## src/rtl/lfsr_random_pkg.sv

```systemverilog
`default_nettype none
// ============================================================================
//  Module      : lfsr_random_pkg
//  Description : Shared definitions for the Drums Hero pseudo-random note
//                generator: maximal-length tap masks for LFSR widths 4..16,
//                the generator FSM state type, the default seed and a
//                tap-mask lookup helper.
//  Revision    : 1.0 - initial release
// ============================================================================
package lfsr_random_pkg;

    // Generator FSM. RESTEP is only reachable when the no-repeat feature is
    // compiled into lfsr_random_gen.
    typedef enum logic [0:0] {
        COUNT  = 1'b0,
        RESTEP = 1'b1
    } lfsr_state_t;

    // Reset / lock-up recovery value, truncated to the LFSR width at use.
    localparam logic [15:0] c_DEFAULT_SEED = 16'hACE1;

    // Fibonacci tap masks, bit k set means state bit k feeds the XOR.
    // Polynomial x^n + ... maps term x^m onto state bit m-1.
    localparam logic [16:4][15:0] c_TAP_TABLE = {
        16'hD008,   // 16: x^16 + x^15 + x^13 + x^4 + 1
        16'h6000,   // 15: x^15 + x^14 + 1
        16'h2015,   // 14: x^14 + x^5  + x^3  + x^1 + 1
        16'h100D,   // 13: x^13 + x^4  + x^3  + x^1 + 1
        16'h0829,   // 12: x^12 + x^6  + x^4  + x^1 + 1
        16'h0500,   // 11: x^11 + x^9  + 1
        16'h0240,   // 10: x^10 + x^7  + 1
        16'h0110,   //  9: x^9  + x^5  + 1
        16'h00B8,   //  8: x^8  + x^6  + x^5  + x^4 + 1
        16'h0060,   //  7: x^7  + x^6  + 1
        16'h0030,   //  6: x^6  + x^5  + 1
        16'h0014,   //  5: x^5  + x^3  + 1
        16'h000C    //  4: x^4  + x^3  + 1
    };

    // Tap mask for a given width; unsupported widths return an empty mask.
    function automatic logic [15:0] tap_mask(input int width);
        logic [4:0] idx;
        idx = 5'(width);
        if (width < 4 || width > 16) begin
            return 16'h0000;
        end
        return c_TAP_TABLE[idx];
    endfunction

endpackage
`default_nettype wire

```

## src/rtl/lfsr_random_gen_core.sv

```systemverilog
`default_nettype none
// ============================================================================
//  Module      : lfsr_core
//  Description : Shift-left Fibonacci LFSR state register with feedback XOR,
//                seed loading (zero seed replaced by SEED) and a lock-up
//                guard that returns an all-zero state to SEED on the next
//                step. Priority: rst > load > step.
//  Revision    : 1.0 - initial release
// ============================================================================
module lfsr_core
    import lfsr_random_pkg::*;
#(
    parameter int          LFSR_W = 16,
    parameter logic [15:0] SEED   = c_DEFAULT_SEED
) (
    input  logic              clk,
    input  logic              rst,
    input  logic              step,
    input  logic              load,
    input  logic [LFSR_W-1:0] load_val,
    output logic [LFSR_W-1:0] state,
    output logic [LFSR_W-1:0] next
);

    localparam logic [15:0]       c_TAPS_FULL = tap_mask(LFSR_W);
    localparam logic [LFSR_W-1:0] c_TAPS      = c_TAPS_FULL[LFSR_W-1:0];
    localparam logic [LFSR_W-1:0] c_SEED      = SEED[LFSR_W-1:0];

    logic [LFSR_W-1:0] r_state;
    logic [LFSR_W-1:0] w_next;
    logic [LFSR_W-1:0] w_load_val;
    logic              w_fb;

    // Feedback and next-state; an all-zero state would never leave zero, so
    // the step value is forced to the seed instead.
    always_comb begin
        w_fb       = ^(r_state & c_TAPS);
        w_next     = {r_state[LFSR_W-2:0], w_fb};
        w_load_val = load_val;
        if (r_state == '0) begin
            w_next = c_SEED;
        end
        if (load_val == '0) begin
            w_load_val = c_SEED;
        end
    end

    // State register: reset, then seed load, then a normal step.
    always_ff @(posedge clk) begin
        if (rst) begin
            r_state <= c_SEED;
        end else if (load) begin
            r_state <= w_load_val;
        end else if (step) begin
            r_state <= w_next;
        end
    end

    assign state = r_state;
    assign next  = w_next;

endmodule
`default_nettype wire

```

## src/rtl/lfsr_random_gen.sv

```systemverilog
`default_nettype none
// ============================================================================
//  Module      : lfsr_random_gen
//  Description : Parametrised pseudo-random drum-lane pattern generator.
//                A rate divider steps an LFSR every `period` enabled ticks
//                (0 treated as 1) and publishes the low OUT_W bits of the
//                new state with a one-cycle out_valid strobe.
//                Optional build macro LFSR_RANDOM_GEN_NO_REPEAT_EN: when
//                defined, a published value never equals the previous one;
//                the LFSR keeps stepping in state RESTEP until it differs.
//  Revision    : 1.0 - initial release
// ============================================================================
module lfsr_random_gen
    import lfsr_random_pkg::*;
#(
    parameter int          LFSR_W = 16,
    parameter int          OUT_W  = 4,
    parameter logic [15:0] SEED   = c_DEFAULT_SEED,
    parameter int          DIV_W  = 24
) (
    input  logic              clk,
    input  logic              rst,
    input  logic              enable,
    input  logic              seed_load,
    input  logic [LFSR_W-1:0] seed_in,
    input  logic [DIV_W-1:0]  period,
    output logic [OUT_W-1:0]  out,
    output logic              out_valid
);

    localparam logic [DIV_W-1:0] c_COUNT_ONE = DIV_W'(1);

    lfsr_state_t       r_fsm;
    lfsr_state_t       w_fsm_nxt;
    logic [DIV_W-1:0]  r_count;
    logic [DIV_W-1:0]  w_count_nxt;
    logic [OUT_W-1:0]  r_out;
    logic              r_out_valid;

    logic [DIV_W-1:0]  w_eff_period;
    logic              w_terminal;
    logic              w_dup;
    logic              w_step;
    logic              w_publish;
    logic [LFSR_W-1:0] w_state;
    logic [LFSR_W-1:0] w_next;
    logic              w_unused;

    lfsr_core #(
        .LFSR_W (LFSR_W),
        .SEED   (SEED)
    ) u_core (
        .clk      (clk),
        .rst      (rst),
        .step     (w_step),
        .load     (seed_load),
        .load_val (seed_in),
        .state    (w_state),
        .next     (w_next)
    );

    // Terminal count; comparing with >= means a period lowered below the
    // current count fires on the next enabled cycle instead of wrapping.
    always_comb begin
        w_eff_period = (period == '0) ? c_COUNT_ONE : period;
        w_terminal   = (r_count >= (w_eff_period - c_COUNT_ONE));
    end

`ifdef LFSR_RANDOM_GEN_NO_REPEAT_EN
    assign w_dup = (w_next[OUT_W-1:0] == r_out);
`else
    assign w_dup = 1'b0;
`endif

    // Next-state, divider and step/publish decisions; seed_load overrides
    // any step and returns the FSM to COUNT even while disabled.
    always_comb begin
        w_fsm_nxt   = r_fsm;
        w_count_nxt = r_count;
        w_step      = 1'b0;
        w_publish   = 1'b0;
        if (seed_load) begin
            w_fsm_nxt   = COUNT;
            w_count_nxt = '0;
        end else if (enable) begin
            case (r_fsm)
                COUNT: begin
                    if (w_terminal) begin
                        w_step      = 1'b1;
                        w_count_nxt = '0;
                        if (w_dup) begin
                            w_fsm_nxt = RESTEP;
                        end else begin
                            w_publish = 1'b1;
                        end
                    end else begin
                        w_count_nxt = r_count + c_COUNT_ONE;
                    end
                end
                RESTEP: begin
                    w_step      = 1'b1;
                    w_count_nxt = '0;
                    if (!w_dup) begin
                        w_publish = 1'b1;
                        w_fsm_nxt = COUNT;
                    end
                end
                default: begin
                    w_fsm_nxt = COUNT;
                end
            endcase
        end
    end

    // FSM state register.
    always_ff @(posedge clk) begin
        if (rst) begin
            r_fsm <= COUNT;
        end else begin
            r_fsm <= w_fsm_nxt;
        end
    end

    // Divider count and published output registers.
    always_ff @(posedge clk) begin
        if (rst) begin
            r_count     <= '0;
            r_out       <= '0;
            r_out_valid <= 1'b0;
        end else begin
            r_count     <= w_count_nxt;
            r_out_valid <= w_publish;
            if (w_publish) begin
                r_out <= w_next[OUT_W-1:0];
            end
        end
    end

    assign out       = r_out;
    assign out_valid = r_out_valid;

    // Upper LFSR bits and the raw state are intentionally not published.
    assign w_unused = ^{w_state, w_next};

endmodule
`default_nettype wire

```

## config.mk

```make
export PLATFORM = asap7
export DESIGN_NAME = lfsr_random_gen
export DESIGN_NICKNAME = d
export VERILOG_FILES = /design/src/rtl/lfsr_random_pkg.sv /design/src/rtl/lfsr_random_gen_core.sv /design/src/rtl/lfsr_random_gen.sv
export SDC_FILE = /design/constraint.sdc
export NUM_CORES = 1
export LEC_CHECK = 0
export BUFFER_PORTS_ARGS = -buffer_cell BUFx2_ASAP7_75t_R
export CORE_MARGIN = 1
export CORE_UTILIZATION = 50
export CORNER = WC
export CTS_CLUSTER_DIAMETER = 15
export DETAILED_ROUTE_END_ITERATION = 8
export PLACE_DENSITY = 0.76
export SLEW_MARGIN = 20
export SYNTH_ARGS = -nofsm -noshare
export SYNTH_HDL_FRONTEND = slang
export SYNTH_SLANG_ARGS = --single-unit
export TNS_END_PERCENT = 10
```

## constraint.sdc

```tcl
# times in ps, capacitances in fF
create_clock -name clk -period 1020 [get_ports clk]
set_input_delay 153 -clock clk [delete_from_list [all_inputs] [get_ports clk]]
set_output_delay 153 -clock clk [all_outputs]
set_load 1 [all_outputs]
```

==> results of run 1 <==
worst max-delay path, stage by stage:
cell and delay [ps]:
BUFx2 32, OR5x1 85, BUFx2 56, OR3x1 71
OR4x1 84, OR5x1 88, AND4x1 35, AND2x2 45
NAND2x1 28, AO31x2 51, AO21x2 107, AND5x1 85
cells by family (layout without fill, tap and decap cells):
kind of cell             count (synthesis)  in the layout  share of synthesized area
AND/OR/NAND/NOR                        211            211                     0.3288
XOR/XNOR                                26             26                    0.06608
adder cells (fa/ha/maj)                  1              1                   0.002079
AO/OA/AOI/OAI                          143            143                     0.3142
flip-flops                              45             45                     0.2079
buffers and inverters                   87            114                    0.08087
sequential cells by signal, summed over array words and instances (netlist names):
| signal | flops |
|---|---|
| u_core.state | 16 |
| r_count | 24 |
| out | 4 |
| out_valid | 1 |
area by class of cell:
cell class	count	area (sq um)
fill	668	56.41
multi-input combinational	381	44.88
sequential	45	13.12
timing repair buffer	53	3.864
tap	82	2.391
inverter	53	2.318
clock buffer	6	0.5832
clock inverter	2	0.1750
metal layers:
| layer | up-vias | track usage | share of wire |
|---|---|---|---|
| M2 | 2704 | 0.2286 | 0.40 |
| M6 | 0 | 0 | 0 |
| M4 | 23 | 0.01709 | 0.077 |
| M3 | 280 | 0.1918 | 0.50 |
| M1 | 1976 | - | - |
| M5 | 0 | 0.01795 | 0.016 |
| M7 | - | 0 | 0 |
final timing paths:
path	slack, ps	start	cells after the start	to
max reg2reg	185	r_count[0]	10	r_count[22]
min reg2reg	100	out[3]	2	out[3]
min	100	out[3]	2	out[3]
max	152	period[2]	12	r_count[17]
power groups by stage:
stage | logic (uW) | registers (uW) | clock network, uW
finish | 20.1 | 43.2 | 22.3
CTS | 20.0 | 43.2 | 22.5
global route | 21.0 | 43.3 | 23.8
floorplan | 15.6 | 44.7 | 0
detailed placement | 20.0 | 44.9 | 0
global placement | 19.7 | 44.9 | 0
synthesized netlist by cell type, drive strengths merged (9+ instances only):
cell	number
OR3	46
XOR2	10
OAI21	19
DFFHQN	45
NOR2	13
AO21	24
AND2	18
AO221	11
NAND2	19
AO31	12
AO211	9
OR2	24
AOI21	10
INV	53
OA21	21
BUF	34
AND5	19
AND3	16
XNOR2	16
OR4	16
OR5	10
AND4	19
stage by stage:
stage / instances / cell area, sq um / util / hold slack [ps]
after CTS: 622 / 67.33 / 0.5441 / 100.8
after detailed placement: 614 / 66.57 / 0.5380 / 100.2
final: 622 / 67.33 / 0.5441 / 100.1
after global placement: 614 / 66.57 / 0.5380 / 99.43
after floorplan: 513 / 63.10 / - / 96.49
after global routing: 622 / 67.33 / 0.5441 / 104.9
==> results.cfg, run 1 <==
[synthesis]
syn_avg_cell_area_sq_um = 0.1230
yosys_warnings = 1
ys_ff_latch = 45
synth_cells = 513
ys.flop_type = DFFHQNx1
synthDistinctLibCells = 41
syn_nets = 557
netlist_area_sq_um = 63.10
synth_seq_area_share = 0.2079
synth_top_area_cell = DFFHQNx1
ys_async_sr_fraction = 0
ys_top_cells_by_area = DFFHQNx1, OR3x1, AO31x2
synth_top_cell_area_share = 0.2079

[routing]
ant_nets = 0
post_drt_wl_per_cell_um = 2.170
totalWireLength_mm = 1.350
vias = 4983
wl_m2_um = 541
drcViolationCount = 0
wl_m3_um = 681
drt_iter0_drc = 74
vias_per_cell = 8.011
routed-wl-m4_um = 104
firstDrtPassIters = 4

[power_and_ir_drop]
comb_power_share = 0.235
cellLeakagePower_uw = 0.7653
powerDensity_nw_per_um2 = 1272
switching_power_uw = 24.68
vdd_drop_max_v = 0.001196
p_total_uw = 85.67
clock_power_share = 0.260
switching_share = 0.2881
p_seq_frac = 0.504
p_int_uw = 60.23

[sta]
hold_viol_final = 0
fin_ws_ps = 151.9
maxSlewHeadroom = 0.2878
fmax_ghz = 1.152
rsz0062_at_grt = false
period_share = 0.8510
setup_tns_ps = 0
finalWorstPathRequiredPeriod_ps = 868.1
worst_pin_slew_ps = 227.9
drv_slew = 0
setup_viol = 0
skew_ps = 6.092

[die]
die-height_um = 13.23
die_w_um = 13.23
fp.coreArea_sq_um = 123.7
io_pins = 49
fp.dieArea_sq_um = 175.1
start_util = 0.5100
num_rows = 41

[clocking]
cts_buffers = 5
clk_pin_slew_worst_paths_ps = 40
cts_root_buf = BUFx4
cts_tree = built
ctsResizeCount = 0
clk_latency_ps = 85
htreeDepth = 2
cts_sinks = 45
cts_setup_buffers = 0
cts_buffer_depth = 2
cts_hold_buffers = 0

[hold_path]
hold_path.class = reg2reg

[placement]
place_ws_ps = 65.81
io_buffers = 48
post-dp-hpwl_mm = 1.062
gp_congestion = 0.5580

[global_route]
grt_util_all_layers = 0.09391
grt_max_degree = 36
grt_first_pass_wirelength_mm = 2.196
grt_pass1_vias = 4503
grt_overflow = 0

[status]
status = complete, no violations

[worst_setup_path]
worstPathMaxFanout = 35
crit_path_start_kind = primary input
end_kind = flip-flop
cp.required_ps = 1081
worst_ep_arrival_time_ps = 929
criticalPathCategory = in2reg

[cells_and_area]
antennaDiodeCount = 0
drive_gt1_frac = 0.3574
nNetsFinal = 583
final_cell_mix = BUFx2, INVx1, OR3x1
final_common_cell = BUFx2
areaGrowthSynthToFinish_pct = 6.701

[flow_run]
drv_cap = 0
(Power assumes the default switching activity.)
==> run 2: changes to the inputs <==
Settings changed: RECOVER_POWER set to 25.
==> run 2 against run 1 <==
Critical path depth down 1. Cell area fell by 0.19%. Clock-buffer cell count is the same. Highest routed layer unchanged. Sequential power about the same. Clock power about the same. Core utilization is 0.11 points lower. Register-to-register slack hardly changed. Setup slack worse by 12 ps. Fmax down 1.3%. Combinational power barely moved. Sequential cell count did not move. Sequential share of layout area about the same.
==> results.cfg, run 2 (synthesis results as in run 1) <==
[sta]
period_share = 0.8625
fmax_ghz = 1.137
skew_ps = 6.583
setup_tns_ps = 0
finalWorstPathRequiredPeriod_ps = 879.8
fin_ws_ps = 140.2
drv_slew = 0
rsz0062_at_grt = false
worst_pin_slew_ps = 227.0
hold_viol_final = 0
maxSlewHeadroom = 0.2907
setup_viol = 0

[global_route]
grt_pass1_vias = 4503
grt_overflow = 0
grt_first_pass_wirelength_mm = 2.196
grt_util_all_layers = 0.09391
grt_max_degree = 36

[power_and_ir_drop]
cellLeakagePower_uw = 0.7644
p_total_uw = 85.87
powerDensity_nw_per_um2 = 1278
vdd_drop_max_v = 0.001202

[status]
status = complete, no violations

[routing]
ant_nets = 0
vias = 4975
post_drt_wl_per_cell_um = 2.167
totalWireLength_mm = 1.348
drt_iter0_drc = 109
vias_per_cell = 7.998
drcViolationCount = 0
firstDrtPassIters = 4

[clocking]
cts_buffers = 5
ctsResizeCount = 0
clk_latency_ps = 85
cts_setup_buffers = 0
clk_pin_slew_worst_paths_ps = 41
cts_tree = built
cts_sinks = 45
cts_hold_buffers = 0
cts_buffer_depth = 2
cts_root_buf = BUFx4
htreeDepth = 2

[hold_path]
hold_path.class = reg2reg

[cells_and_area]
areaGrowthSynthToFinish_pct = 6.493
stdcell_area_sq_um = 67.20
final_common_cell = BUFx2
utilization = 0.5431
final_cell_mix = BUFx2, INVx1, OR3x1
antennaDiodeCount = 0
drive_gt1_frac = 0.3556
regMostFlops = r_count
nNetsFinal = 583
largest_reg_flops = 24

[worst_setup_path]
worstPathMaxFanout = 35
worst_ep_arrival_time_ps = 958
cp.required_ps = 1099
crit_path_start_kind = primary input
criticalPathCategory = in2reg
end_kind = flip-flop

[die]
die-height_um = 13.23
fp.coreArea_sq_um = 123.7
start_util = 0.5100
fp.dieArea_sq_um = 175.1
io_pins = 49
num_rows = 41
die_w_um = 13.23

[placement]
io_buffers = 48
place_area_sq_um = 66.57
post-dp-hpwl_mm = 1.062
gp_congestion = 0.5580
place_ws_ps = 65.81

[flow_run]
drv_cap = 0
## run 2: routing by layer
layer  track usage  part of all wire  wire length (um)  vias up
M7               0                 0                 0        -
M6               0                 0                 0        0
M5         0.01795             0.014                19        0
M4         0.01709             0.091               122       17
M3          0.1918              0.50               673      298
M2          0.2286              0.39               532     2683
M1               -                 -                 -     1977
## run 2: critical path, stage by stage
cell     delay (ps)
BUFx2            37
OR5x1           108
NOR3x1           92
AO21x1           95
XNOR2x2          74
AO22x1           42
OR4x1            59
OR5x1            83
AND3x1           39
AO21x2           97
AO221x1          71
## run 2: worst paths after layout
kind | start | endpoint | slack, ps | depth (start not counted)
worst max register to register | r_count[0] | r_count[22] | 184 | 10
worst min register to register | out[3] | out[3] | 100 | 2
worst min-delay path | out[3] | out[3] | 100 | 2
worst max-delay path | period[18] | u_core.state[14] | 140 | 11
## run 2: metrics by stage
step / std cells / hold slack [ps]
6_report: 622 / 100.3
5_1_grt: 622 / 104.9
4_1_cts: 622 / 100.8
3_5_place_dp: 614 / 100.2
3_3_place_gp: 614 / 99.43
2_1_floorplan: 513 / 96.49
## run 2: area by class of cell
cell class	count	area (sq um)
Fill cell	668	56.54
Multi-Input combinational cell	381	44.75
Sequential cell	45	13.12
Timing Repair Buffer	53	3.864
Tap cell	82	2.391
Inverter	53	2.318
Clock buffer	6	0.5832
Clock inverter	2	0.1750
## run 2: power by group
group,switching (uW),internal [uW]
clock,14.0,8.54
combinational,9.77,9.67
sequential,1.09,42.0
